`src/rtl/vedic_mul_seq_if.sv`:
```
// Operand/product handshake bundle for vedic_mul_seq.
// valid/ready: a transfer happens on a rising edge where valid=1, ready=1 and ena=1;
// valid and its payload stay stable until that edge, and ready never waits on valid.
interface vedic_mul_seq_if #(
    parameter int WIDTH = 8
);
    logic               in_valid;
    logic               in_ready;
    logic [WIDTH-1:0]   in_a;
    logic [WIDTH-1:0]   in_b;
    logic               in_signed;
    logic               out_valid;
    logic               out_ready;
    logic [2*WIDTH-1:0] out_p;

    modport master (
        output in_valid, in_a, in_b, in_signed, out_ready,
        input  in_ready, out_valid, out_p
    );

    modport slave (
        input  in_valid, in_a, in_b, in_signed, out_ready,
        output in_ready, out_valid, out_p
    );
endinterface

```
`src/rtl/vedic_mul_seq.sv`:
```
// Sequential Urdhva-Tiryakbhyam multiplier: one DIGIT-wide product column per enabled clock,
// sign handled as magnitude multiply plus final negate.
module vedic_mul_seq #(
    parameter int WIDTH = 8,
    parameter int DIGIT = 2
) (
    input  logic              clk,
    input  logic              rst_n,
    input  logic              ena,
    vedic_mul_seq_if.slave    bus,
    output logic [1:0]        dbg_state
);

    localparam int N    = WIDTH / DIGIT;
    localparam int NCOL = 2 * N - 1;
    localparam int KW   = $clog2(NCOL);
    localparam int CSW  = 2 * DIGIT + $clog2(N);
    localparam int PW   = 2 * WIDTH;

    generate
        if ((WIDTH % DIGIT) != 0 || WIDTH < 2 * DIGIT) begin : g_bad_params
            $error("vedic_mul_seq: WIDTH must be a multiple of DIGIT and at least 2*DIGIT");
        end
    endgenerate

    typedef enum logic [1:0] {
        IDLE = 2'd0,
        CALC = 2'd1,
        DONE = 2'd2
    } state_t;

    state_t           state_q;
    state_t           state_d;

    logic [WIDTH-1:0] a_q;
    logic [WIDTH-1:0] b_q;
    logic             neg_q;
    logic [KW-1:0]    k_q;
    logic [PW-1:0]    acc_q;
    logic [PW-1:0]    p_q;
    logic             out_valid_q;

    logic             ready;
    logic             accept;
    logic             step;
    logic             finish;
    logic             drain;

    logic [2*DIGIT-1:0] pp [N][N];
    logic [CSW-1:0]     col_sum;
    logic [PW-1:0]      acc_next;
    logic [PW-1:0]      result;

    function automatic logic [WIDTH-1:0] magnitude(input logic [WIDTH-1:0] v, input logic is_signed);
        // The most negative value negates to itself, which read unsigned is exactly 2^(WIDTH-1).
        return (is_signed && v[WIDTH-1]) ? (~v + WIDTH'(1)) : v;
    endfunction

    // Every digit-pair product; the current column picks the pairs whose indices sum to k.
    for (genvar i = 0; i < N; i++) begin : g_pp_row
        for (genvar j = 0; j < N; j++) begin : g_pp_col
            assign pp[i][j] = (2*DIGIT)'(a_q[i*DIGIT +: DIGIT]) * (2*DIGIT)'(b_q[j*DIGIT +: DIGIT]);
        end
    end

    always_comb begin
        col_sum = '0;
        for (int i = 0; i < N; i++) begin
            for (int j = 0; j < N; j++) begin
                if (i + j == int'(k_q)) begin
                    col_sum = col_sum + CSW'(pp[i][j]);
                end
            end
        end
        acc_next = acc_q + (PW'(col_sum) << (int'(k_q) * DIGIT));
        result   = neg_q ? (~acc_next + PW'(1)) : acc_next;
    end

    always_comb begin
        state_d = state_q;
        ready   = 1'b0;
        accept  = 1'b0;
        step    = 1'b0;
        finish  = 1'b0;
        drain   = 1'b0;
        case (state_q)
            IDLE: begin
                ready = ena;
                if (ena && bus.in_valid) begin
                    accept  = 1'b1;
                    state_d = CALC;
                end
            end
            CALC: begin
                if (ena) begin
                    step = 1'b1;
                    if (k_q == KW'(NCOL - 1)) begin
                        finish  = 1'b1;
                        state_d = DONE;
                    end
                end
            end
            DONE: begin
                if (ena && bus.out_ready) begin
                    drain   = 1'b1;
                    state_d = IDLE;
                end
            end
            default: state_d = IDLE;
        endcase
    end

    always_ff @(posedge clk or negedge rst_n) begin
        if (!rst_n) begin
            state_q <= IDLE;
        end else begin
            state_q <= state_d;
        end
    end

    always_ff @(posedge clk or negedge rst_n) begin
        if (!rst_n) begin
            a_q         <= '0;
            b_q         <= '0;
            neg_q       <= 1'b0;
            k_q         <= '0;
            acc_q       <= '0;
            p_q         <= '0;
            out_valid_q <= 1'b0;
        end else begin
            if (accept) begin
                a_q   <= magnitude(bus.in_a, bus.in_signed);
                b_q   <= magnitude(bus.in_b, bus.in_signed);
                neg_q <= bus.in_signed & (bus.in_a[WIDTH-1] ^ bus.in_b[WIDTH-1]);
                acc_q <= '0;
                k_q   <= '0;
            end else if (step) begin
                acc_q <= acc_next;
                if (!finish) begin
                    k_q <= k_q + KW'(1);
                end
            end

            if (finish) begin
                p_q         <= result;
                out_valid_q <= 1'b1;
            end else if (drain) begin
                out_valid_q <= 1'b0;
            end
        end
    end

    assign bus.in_ready  = ready;
    assign bus.out_valid = out_valid_q;
    assign bus.out_p     = p_q;
    assign dbg_state     = state_q;

endmodule

```
`src/flat_wrapper.sv`:
```
// flat-port wrapper written by rule: the top's interface ports become plain ports
module vedic_mul_seq_flat 
#(
    parameter int WIDTH = 8,
    parameter int DIGIT = 2
)
  (clk, rst_n, ena, dbg_state, bus_in_valid, bus_in_a, bus_in_b, bus_in_signed, bus_out_ready, bus_in_ready, bus_out_valid, bus_out_p);
  vedic_mul_seq_if #(.WIDTH(WIDTH)) bus_i ();
  input  logic clk;
  input  logic rst_n;
  input  logic ena;
  output logic [1:0] dbg_state;
  input wire logic [$bits(bus_i.in_valid)-1:0] bus_in_valid;
  input wire logic [$bits(bus_i.in_a)-1:0] bus_in_a;
  input wire logic [$bits(bus_i.in_b)-1:0] bus_in_b;
  input wire logic [$bits(bus_i.in_signed)-1:0] bus_in_signed;
  input wire logic [$bits(bus_i.out_ready)-1:0] bus_out_ready;
  output wire logic [$bits(bus_i.in_ready)-1:0] bus_in_ready;
  output wire logic [$bits(bus_i.out_valid)-1:0] bus_out_valid;
  output wire logic [$bits(bus_i.out_p)-1:0] bus_out_p;
  assign bus_i.in_valid = bus_in_valid;
  assign bus_i.in_a = bus_in_a;
  assign bus_i.in_b = bus_in_b;
  assign bus_i.in_signed = bus_in_signed;
  assign bus_i.out_ready = bus_out_ready;
  assign bus_in_ready = bus_i.in_ready;
  assign bus_out_valid = bus_i.out_valid;
  assign bus_out_p = bus_i.out_p;
  vedic_mul_seq #(.WIDTH(WIDTH), .DIGIT(DIGIT)) u_core (.clk(clk), .rst_n(rst_n), .ena(ena), .bus(bus_i), .dbg_state(dbg_state));
endmodule
```
`config.mk`:
```
export PLATFORM = asap7
export DESIGN_NAME = vedic_mul_seq_flat
export DESIGN_NICKNAME = d
export VERILOG_FILES = /design/src/rtl/vedic_mul_seq_if.sv /design/src/rtl/vedic_mul_seq.sv /design/src/flat_wrapper.sv
export SDC_FILE = /design/constraint.sdc
export NUM_CORES = 1
export LEC_CHECK = 0
export BUFFER_PORTS_ARGS = -buffer_cell BUFx2_ASAP7_75t_R
export CAP_MARGIN = 40
export CORE_MARGIN = 1.2
export CORE_UTILIZATION = 44
export CORNER = BC
export CTS_BUF_LIST = BUFx4_ASAP7_75t_R BUFx8_ASAP7_75t_R BUFx16f_ASAP7_75t_R
export DETAILED_ROUTE_END_ITERATION = 10
export PLACE_DENSITY = 0.64
export SLEW_MARGIN = 40
export SYNTH_ARGS = -nofsm -noshare
export SYNTH_HDL_FRONTEND = slang
export SYNTH_SLANG_ARGS = --single-unit
```
`constraint.sdc`:
```
# times in ps, capacitances in fF
create_clock -name clk -period 4480 [get_ports clk]
set_input_delay 896 -clock clk [delete_from_list [all_inputs] [get_ports clk]]
set_output_delay 896 -clock clk [all_outputs]
set_load 0.5 [all_outputs]
```
==> metrics.md, run 1 <==
| Metric | Value |
|---|---|
| Crit-path slowest cell | `DFFASRHQNx1` |
| Clk slew on worst S/H paths | `28 ps` |
| Syn Std Cell Area | `116 sq um` |
| Diodes inserted | `0` |
| H-tree depth | `2` |
| Nets | `1031` |
| Crit path max-delay family | `adder cells` |
| Root Buffer | `BUFx4` |
| Final non-filler cell total | `1114` |
| Vias | `8542` |
| Critical Path AT | `2012 ps` |
| Slew @ Worst Pin | `133 ps` |
| Row cnt | `59` |
| Max_slew headroom | `58.5%` |
| Status | `complete, no violations` |
| Initial Util | `45.1%` |
| Post-Synthesis Cells | `950` |
| Fmax | `506 MHz` |
| Die height | `18.6 um` |
| Crit path kind | `reg -> reg` |
| DR iter-0 viols | `112` |
| First-pass DRT Iterations | `4` |
| Setup Skew | `5.55 ps` |
| Final period demand of the worst path | `1977 ps` |
| Most common cell after layout, fill and taps aside | `XNOR2x2` |
| Max-slew violation count | `0` |
| FF-to-FF path depth | `66` |
| Yosys synthesis warning count | `1` |
| GR Overflow Total | `0` |
| Most frequent cells in the layout | `XNOR2x2 (76), NOR2x1 (72), AO21x1 (70)` |
| Max-cap violations | `0` |
| Largest net degree at the start of global routing | `56` |
| Synth cell types | `47` |
| Crit. path cell count | `66` |
| Routed M4 length | `156 um` |
| Hold Path Depth | `2` |
| Register bit total from synthesis | `55` |
| Post-CTS setup buffers | `0` |
| Antenna-violating nets left | `0` |
| Routed vias/inst | `7.67` |
| DIE WIDTH | `18.6 um` |
| Post-cts hold buffer count | `0` |
| Hpwl dp | `1940 um` |
| Final WL | `2470 um` |
| RD Place Congestion | `0.578` |
| Hold WS | `49.2 ps` |
| Clk sink count | `55` |
| Post_cts resized | `0` |
| Core ar. | `257 sq um` |
| Clock Latency Late Sink | `49 ps` |
| RSZ-0062 raised after global routing | `no` |
| Area Overhead vs Synth | `5.25%` |
| Fraction of layout cells with a size suffix above 1 | `39.3%` |
| Post-layout util | `47.5%` |
| Wl on M2 | `1010 um` |
| Fin crit share | `44.1%` |
| Crit path max fanout | `25` |
| M3 WL post-DR | `1270 um` |
| Wire length of the first global-routing pass | `3900 um` |
| Most common cell type on the critical path | `FAx1` |
| Num CTS Buffers | `5` |
| Final hold vios | `0` |
| Num ports | `42` |
| Port bufs | `41` |
| CTS max path bufs | `2` |
| Vias in the first global route | `7622` |
| Synth async-reset ratio | `100%` |
| Filler cell count | `1381` |
| Final setup vio count | `0` |
| Crit end category | `flip-flop` |
| GRT Overall Usage | `8.54%` |
| TritonCTS clock tree | `done` |
| Die ar. | `347 sq um` |
| Sequential-to-total area share from yosys stat | `18.0%` |
| WP data required | `4516 ps` |
| Crit path buf inv count | `1` |
| Main synth FF type | `DFFASRHQNx1` |
| DRC errors left | `0` |
| Setup tns final | `0 ps` |
| Post-Syn Area per Cell | `0.122 sq um` |
| Post-Place Cells | `1102` |
| Worst Hold Class | `reg -> reg` |
| Crit-path max cell delay | `99 ps` |
| WL/cell | `2.21 um` |
| Startpoint types | `flip-flop` |
[sequential cells by signal (all words and copies together) (netlist names)]
name / count
u_core.b_q: 8
u_core.acc_q: 16
u_core.a_q: 8
u_core.k_q: 3
u_core.bus.out_p: 16
u_core.dbg_state: 2
u_core.neg_q: 1
u_core.bus.out_valid: 1
[cells in the mapped netlist (7+ instances only)]
library cell,number,area share [%]
NAND2x1,53,4.0
OA21x2,54,4.8
OAI21x1,24,2.4
OA22x2,7,0.88
MAJx2,16,1.8
NOR2x1,72,5.4
BUFx2,53,3.3
DFFASRHQNx1,55,18
OR2x2,49,3.7
XOR2x2,39,5.4
FAx1,14,2.5
AO32x1,9,0.91
XNOR2x2,76,11
OR4x1,11,0.97
AO21x1,70,5.3
OA211x2,23,2.3
AOI211x1,7,1.1
OR3x1,47,3.5
AOI21x1,18,1.8
AND4x1,8,0.70
NOR3x1,9,1.2
INVx1,64,2.4
AO31x2,7,1.4
AND3x1,59,4.5
AND2x2,47,3.5
[logic make-up after synthesis]
logic type / after synthesis / synth area share [%]
XOR/XNOR: 119 / 16.5
AND/OR/NAND/NOR: 368 / 29.0
flip-flops: 55 / 18.0
buffers and inverters: 125 / 6.60
AO/OA/AOI/OAI: 252 / 25.6
other: 1 / 0.0377
adder cells (fa/ha/maj): 30 / 4.27
[worst paths after layout]
kind	startpoint	endpoint	slack [ps]
max reg2reg	u_core.k_q[0]	u_core.bus.out_p[13]	2503
min in group asynchronous	rst_n	u_core.bus.out_valid	847
min reg2reg	u_core.bus.out_p[1]	u_core.bus.out_p[1]	49
max	u_core.k_q[0]	u_core.bus.out_p[13]	2503
min	u_core.bus.out_p[1]	u_core.bus.out_p[1]	49
max in group asynchronous	rst_n	u_core.bus.out_p[9]	3547
[per-layer routing]
metal	track usage (%)	part of all wire, %
M7	0	0
M6	0	0
M5	0.815	0.93
M4	1.23	6.3
M3	18.4	52
M2	20.7	41
[worst register-to-register path: cells and delay by family, from the launching register on]
kind | cells | stage delay [ps]
AOI/OAI and AO/OA | 22 | 507
xor gates and xnor gates | 12 | 328
adders and majority gates | 13 | 509
buffers and inverters | 1 | 74
DFF | 1 | 99
and+or+nand+nor | 18 | 448
[cell type report]
class	instances	area (sq um)	share of cell area [%]
Timing Repair Buffer	45	3.83	3.14
Tie cell	55	2.41	1.97
Tap cell	118	3.44	2.82
Multi-Input combinational cell	769	87.5	71.7
Inverter	64	2.80	2.29
Sequential cell	55	20.8	17.1
Clock inverter	3	0.744	0.609
Clock buffer	5	0.510	0.418
[stage by stage]
| stage | cell area, sq um | setup WS [ps] |
|---|---|---|
| final | 122 | 2503 |
| after global routing | 122 | 2441 |
| after CTS | 121 | 2517 |
| after detailed placement | 120 | 2523 |
| after global placement | 120 | 2555 |
| after floorplan | 118 | 2633 |
Power of run 1 is not shown: default switching activity piles up to over one toggle a cycle in this logic, so the estimate is an artifact.
==> inputs of run 2 (changes only) <==
Settings changed: PLACE_DENSITY 0.64 to 0.66.
Clock period 4480 ps to 1810 ps, I/O delays scaled along.
==> run 2 against run 1 <==
Net effect: first-iteration DRC count rose by 88%; setup slack got worse by 2500 ps; core utilization rose by 1.6 points; clock skew fell by 0.44 ps; register-to-register slack got worse by 2500 ps; critical endpoint unchanged; non-clock buffer count rose by 47; global-route usage barely moved.
==> metrics.md, run 2 (same netlist as run 1, synthesis figures left out) <==
| Metric | Value |
|---|---|
| Status | `complete, no violations (unchanged)` |
| Diodes inserted | `0 (unchanged)` |
| Num ports | `42 (unchanged)` |
| TritonCTS clock tree | `done (unchanged)` |
| RD Place Congestion | `0.578 (about the same)` |
| Clk sink count | `55 (unchanged)` |
| Critical Path AT | `1801 ps (was 2012 ps)` |
| Seq. cell area | `20.8 sq um (unchanged)` |
| Core ar. | `257 sq um (unchanged)` |
| Startpoint types | `flip-flop (unchanged)` |
| DIE WIDTH | `18.6 um (unchanged)` |
| Wl on M2 | `980 um (was 1010 um)` |
| Nets | `1078 (was 1031)` |
| Final period demand of the worst path | `1765 ps (was 1977 ps)` |
| Final setup vio count | `0 (unchanged)` |
| Die height | `18.6 um (unchanged)` |
| Fin crit share | `97.5% (was 44.1%)` |
| Crit path kind | `reg -> reg (unchanged)` |
| WL/cell | `2.13 um (was 2.21 um)` |
| Setup tns final | `0 ps (unchanged)` |
| Hpwl dp | `1940 um (about the same)` |
| Fmax | `567 MHz (was 506 MHz)` |
| Clk slew on worst S/H paths | `27 ps (was 28 ps)` |
| Crit path max-delay family | `adder cells (unchanged)` |
| Post-Place Cells | `1128 (was 1102)` |
| H-tree depth | `2 (unchanged)` |
| Hold path startpoint | `u_core.bus.out_p[1] (unchanged)` |
| Area Overhead vs Synth | `8.79% (was 5.25%)` |
| Routed M4 length | `186 um (was 156 um)` |
| Clock Latency Late Sink | `49 ps (about the same)` |
| Worst r2r src | `u_core.a_q[1] (was u_core.k_q[0])` |
| Crit path buf inv count | `1 (unchanged)` |
| DRC errors left | `0 (unchanged)` |
| Largest net degree at the start of global routing | `56 (unchanged)` |
| Most common cell type on the critical path | `FAx1 (unchanged)` |
| Worst Hold Class | `reg -> reg (unchanged)` |
| Placement Cell Area | `122 sq um (was 120 sq um)` |
| Filler cell count | `1390 (was 1381)` |
| Vias in the first global route | `7725 (was 7622)` |
| Final Cell Area | `126 sq um (was 122 sq um)` |
| Antenna-violating nets left | `0 (unchanged)` |
| First-pass DRT Iterations | `4 (unchanged)` |
| Setup Skew | `5.10 ps (was 5.55 ps)` |
| Max_slew headroom | `64.9% (was 58.5%)` |
| Crit-path max cell delay | `51 ps (was 99 ps)` |
| Most common cell after layout, fill and taps aside | `XNOR2x2 (unchanged)` |
| Port bufs | `41 (unchanged)` |
| Final WL | `2470 um (about the same)` |
| Final non-filler cell total | `1161 (was 1114)` |
| Most frequent cells in the layout | `XNOR2x2 (76), NOR2x1 (72), AO21x1 (69) (was XNOR2x2 (76), NOR2x1 (72), AO21x1 (70))` |
| GRT Overall Usage | `8.54% (about the same)` |
| Fraction of layout cells with a size suffix above 1 | `42.1% (was 39.3%)` |
| Max-slew violation count | `0 (unchanged)` |
| GR Overflow Total | `0 (unchanged)` |
| Wire length of the first global-routing pass | `3910 um (was 3900 um)` |
| Max-cap violations | `0 (unchanged)` |
| CTS max path bufs | `2 (unchanged)` |
| Crit path launch | `u_core.a_q[1] (was u_core.k_q[0])` |
| WP data required | `1845 ps (was 4516 ps)` |
| Vias | `8733 (was 8542)` |
| Row cnt | `59 (unchanged)` |
| Slew @ Worst Pin | `112 ps (was 133 ps)` |
| Footprint of the multi-input gates | `87.5 sq um (about the same)` |
| M3 WL post-DR | `1270 um (about the same)` |
| Die ar. | `347 sq um (unchanged)` |
| Root Buffer | `BUFx4 (unchanged)` |
| Crit path max fanout | `4 (was 25)` |
| DR iter-0 viols | `210 (was 112)` |
| Crit end category | `flip-flop (unchanged)` |
| Routed vias/inst | `7.52 (was 7.67)` |
| Num CTS Buffers | `5 (unchanged)` |
| Initial Util | `45.1% (unchanged)` |
| Final hold vios | `0 (unchanged)` |
| Crit-path slowest cell | `DFFASRHQNx1 (unchanged)` |
-- run 2: final timing paths --
path	endpoint	slack (ps)	depth (start not counted)
setup / recovery	u_core.bus.out_p[13]	45	67
hold / removal	u_core.bus.out_p[1]	48	2
setup reg to reg	u_core.bus.out_p[13]	45	67
hold reg to reg	u_core.bus.out_p[1]	48	2
max in group asynchronous	u_core.acc_q[11]	1438	2
min in group asynchronous	u_core.bus.out_valid	315	1
-- run 2: stage by stage --
stage	setup WS (ps)	util [%]	hold slack [ps]
after floorplan	56.8	-	46.7
after global placement	9.32	47.5	47.7
after detailed placement	-11.9	47.5	48.0
after CTS	4.97	48.2	48.7
after global routing	-5.30	49.1	50.2
final	44.8	49.1	48.5
-- run 2: worst min-delay path: stages, from the launching register on --
cell and delay [ps]:
DFFASRHQNx1 41, INVx1 7, AO21x1 15
-- run 2: timing repair --
item / CTS / global route
setup endpoints to repair: 3 / 7
resized for setup: 0 / 1
pin swaps: 1 / 27
hold buffers: 0 / 0
setup buffers: 4 / 17
-- run 2: routing by layer --
metal | part of all wire, % | track usage, %
M2 | 40 | 20.3
M3 | 51 | 18.4
M4 | 7.5 | 1.34
M5 | 1.3 | 1.07
M6 | 0 | 0
M7 | 0 | 0
-- run 2: layout make-up --
type / instances / area share, %
tie cells: 55 / 1.91
well taps: 118 / 2.73
flip-flops and latches: 55 / 16.5
inverters: 64 / 2.22
clock inverters: 3 / 0.589
multi-input cells: 769 / 69.4
clock buffers: 5 / 0.404
repair buffers: 92 / 6.27
Power of run 2 is left out for the same reason.
==> inputs of run 3 (changes only) <==
Settings changed: CORE_ASPECT_RATIO from default to 0.7.
==> run 3 against run 2 <==
Net effect: largest cell class unchanged; critical path depth rose by 1; worst hold slack got worse by 0.052 ps; critical path type unchanged; sequential share of layout area up 0.052 points.
==> metrics.md, run 3 (same netlist as run 1, synthesis figures left out) <==
| Metric | Value |
|---|---|
| Status | `complete, no violations (unchanged)` |
| GRT Overall Usage | `8.45% (was 8.54%)` |
| Setup tns final | `0 ps (unchanged)` |
| Clk slew on worst S/H paths | `26 ps (was 27 ps)` |
| GR Overflow Total | `0 (unchanged)` |
| Final setup vio count | `0 (unchanged)` |
| Root Buffer | `BUFx4 (unchanged)` |
| RD Place Congestion | `0.589 (was 0.578)` |
| Most frequent cells in the layout | `XNOR2x2 (76), NOR2x1 (72), AO21x1 (70) (was XNOR2x2 (76), NOR2x1 (72), AO21x1 (69))` |
| Vias | `9003 (was 8733)` |
| Antenna-violating nets left | `0 (unchanged)` |
| TritonCTS clock tree | `done (unchanged)` |
| Crit path max fanout | `4 (unchanged)` |
| Seq. cell area | `20.8 sq um (unchanged)` |
| First-pass DRT Iterations | `4 (unchanged)` |
| Final Cell Area | `126 sq um (about the same)` |
| Hpwl dp | `2020 um (was 1940 um)` |
| Startpoint types | `flip-flop (unchanged)` |
| Worst reg-to-reg setup slack | `52 ps (was 45 ps)` |
| Max-slew violation count | `0 (unchanged)` |
| Port bufs | `41 (unchanged)` |
| Crit path kind | `reg -> reg (unchanged)` |
| DR iter-0 viols | `237 (was 210)` |
| Placement Cell Area | `122 sq um (about the same)` |
| DRC errors left | `0 (unchanged)` |
| Diodes inserted | `0 (unchanged)` |
| Crit end category | `flip-flop (unchanged)` |
| Critical Path AT | `1794 ps (was 1801 ps)` |
| Hold WS | `48.4 ps (was 48.5 ps)` |
| Worst Hold Class | `reg -> reg (unchanged)` |
| Num ports | `42 (unchanged)` |
| Clk sink count | `55 (unchanged)` |
| Filler cell count | `1284 (was 1390)` |
| CTS max path bufs | `2 (unchanged)` |
| Slew @ Worst Pin | `179 ps (was 112 ps)` |
| Crit path max-delay family | `compound AO/OA/AOI/OAI gates (was adder cells)` |
| Nets | `1078 (unchanged)` |
| Most common cell type on the critical path | `FAx1 (unchanged)` |
| Fraction of layout cells with a size suffix above 1 | `42.1% (unchanged)` |
| Routed vias/inst | `7.89 (was 7.52)` |
| Die ar. | `349 sq um (was 347 sq um)` |
| Die height | `16.0 um (was 18.6 um)` |
| Num CTS Buffers | `5 (unchanged)` |
| Crit path buf inv count | `2 (was 1)` |
| Final WL | `2540 um (was 2470 um)` |
| Footprint of the multi-input gates | `87.5 sq um (unchanged)` |
| Crit-path max cell delay | `51 ps (about the same)` |
| Core ar. | `256 sq um (was 257 sq um)` |
| Area Overhead vs Synth | `8.45% (was 8.79%)` |
| Post-route worst setup slack | `51.9 ps (was 44.8 ps)` |
| Final hold vios | `0 (unchanged)` |
| Setup WS pre-CTS | `-22.5 ps (was -11.9 ps)` |
| Largest net degree at the start of global routing | `29 (was 56)` |
| H-tree depth | `2 (unchanged)` |
| Wire length of the first global-routing pass | `3930 um (was 3910 um)` |
| Setup Skew | `4.68 ps (was 5.10 ps)` |
| Max_slew headroom | `44.0% (was 64.9%)` |
| WP data required | `1846 ps (was 1845 ps)` |
| WL/cell | `2.22 um (was 2.13 um)` |
| Max-cap violations | `0 (unchanged)` |
| Post-cts hold buffer count | `0 (unchanged)` |
| Crit-path slowest cell | `DFFASRHQNx1 (unchanged)` |
| Fin crit share | `97.1% (was 97.5%)` |
| Row cnt | `49 (was 59)` |
| Final period demand of the worst path | `1758 ps (was 1765 ps)` |
| Most common cell after layout, fill and taps aside | `XNOR2x2 (unchanged)` |
| Clock Latency Late Sink | `49 ps (about the same)` |
| Vias in the first global route | `7601 (was 7725)` |
| Initial Util | `45.3% (was 45.1%)` |
| DIE WIDTH | `21.8 um (was 18.6 um)` |
| Fmax | `569 MHz (was 567 MHz)` |
[run 3: layer usage]
layer | part of all wire [%] | track usage, % | vias up | wire length [um]
M3 | 44 | 14.9 | 511 | 1120
M1 | - | - | 3377 | -
M7 | 0 | 0 | - | 0
M5 | 0.91 | 0.768 | 0 | 23
M6 | 0 | 0 | 0 | 0
M2 | 45 | 23.3 | 5090 | 1140
M4 | 10 | 2.15 | 25 | 253
[run 3: final cells by class]
| class | count | area share, % |
|---|---|---|
| Tie cell | 55 | 1.91 |
| Tap cell | 98 | 2.27 |
| Clock buffer | 5 | 0.406 |
| Multi-Input combinational cell | 769 | 69.6 |
| Clock inverter | 3 | 0.591 |
| Timing Repair Buffer | 92 | 6.43 |
| Inverter | 64 | 2.24 |
| Sequential cell | 55 | 16.6 |
[run 3: worst paths after layout]
path	from	to	depth (start not counted)
max	u_core.a_q[1]	u_core.bus.out_p[13]	68
min	u_core.bus.out_p[1]	u_core.bus.out_p[1]	2
max reg2reg	u_core.a_q[1]	u_core.bus.out_p[13]	68
min reg2reg	u_core.bus.out_p[1]	u_core.bus.out_p[1]	2
max in group asynchronous	rst_n	u_core.bus.out_p[10]	2
min in group asynchronous	rst_n	u_core.a_q[3]	1
[run 3: through the flow]
| step | util (%) | cells |
|---|---|---|
| global route | 49.2 | 1141 |
| floorplan | - | 1004 |
| CTS | 48.5 | 1122 |
| finish | 49.2 | 1141 |
| detailed placement | 47.9 | 1111 |
| global placement | 47.5 | 1106 |
[run 3: timing repair]
action	in CTS	in global routing
gates resized for setup	0	3
setup buffers	3	19
pin swaps	1	20
setup endpoints to repair	4	7
cloned	0	0
[run 3: tightest hold or removal path, delay by kind of cell (launching register included)]
family	cells	cell delay [ps]
AO/OA/AOI/OAI	1	15
flip-flops	1	41
buffers and inverters	1	7
Power of run 3 is left out for the same reason.
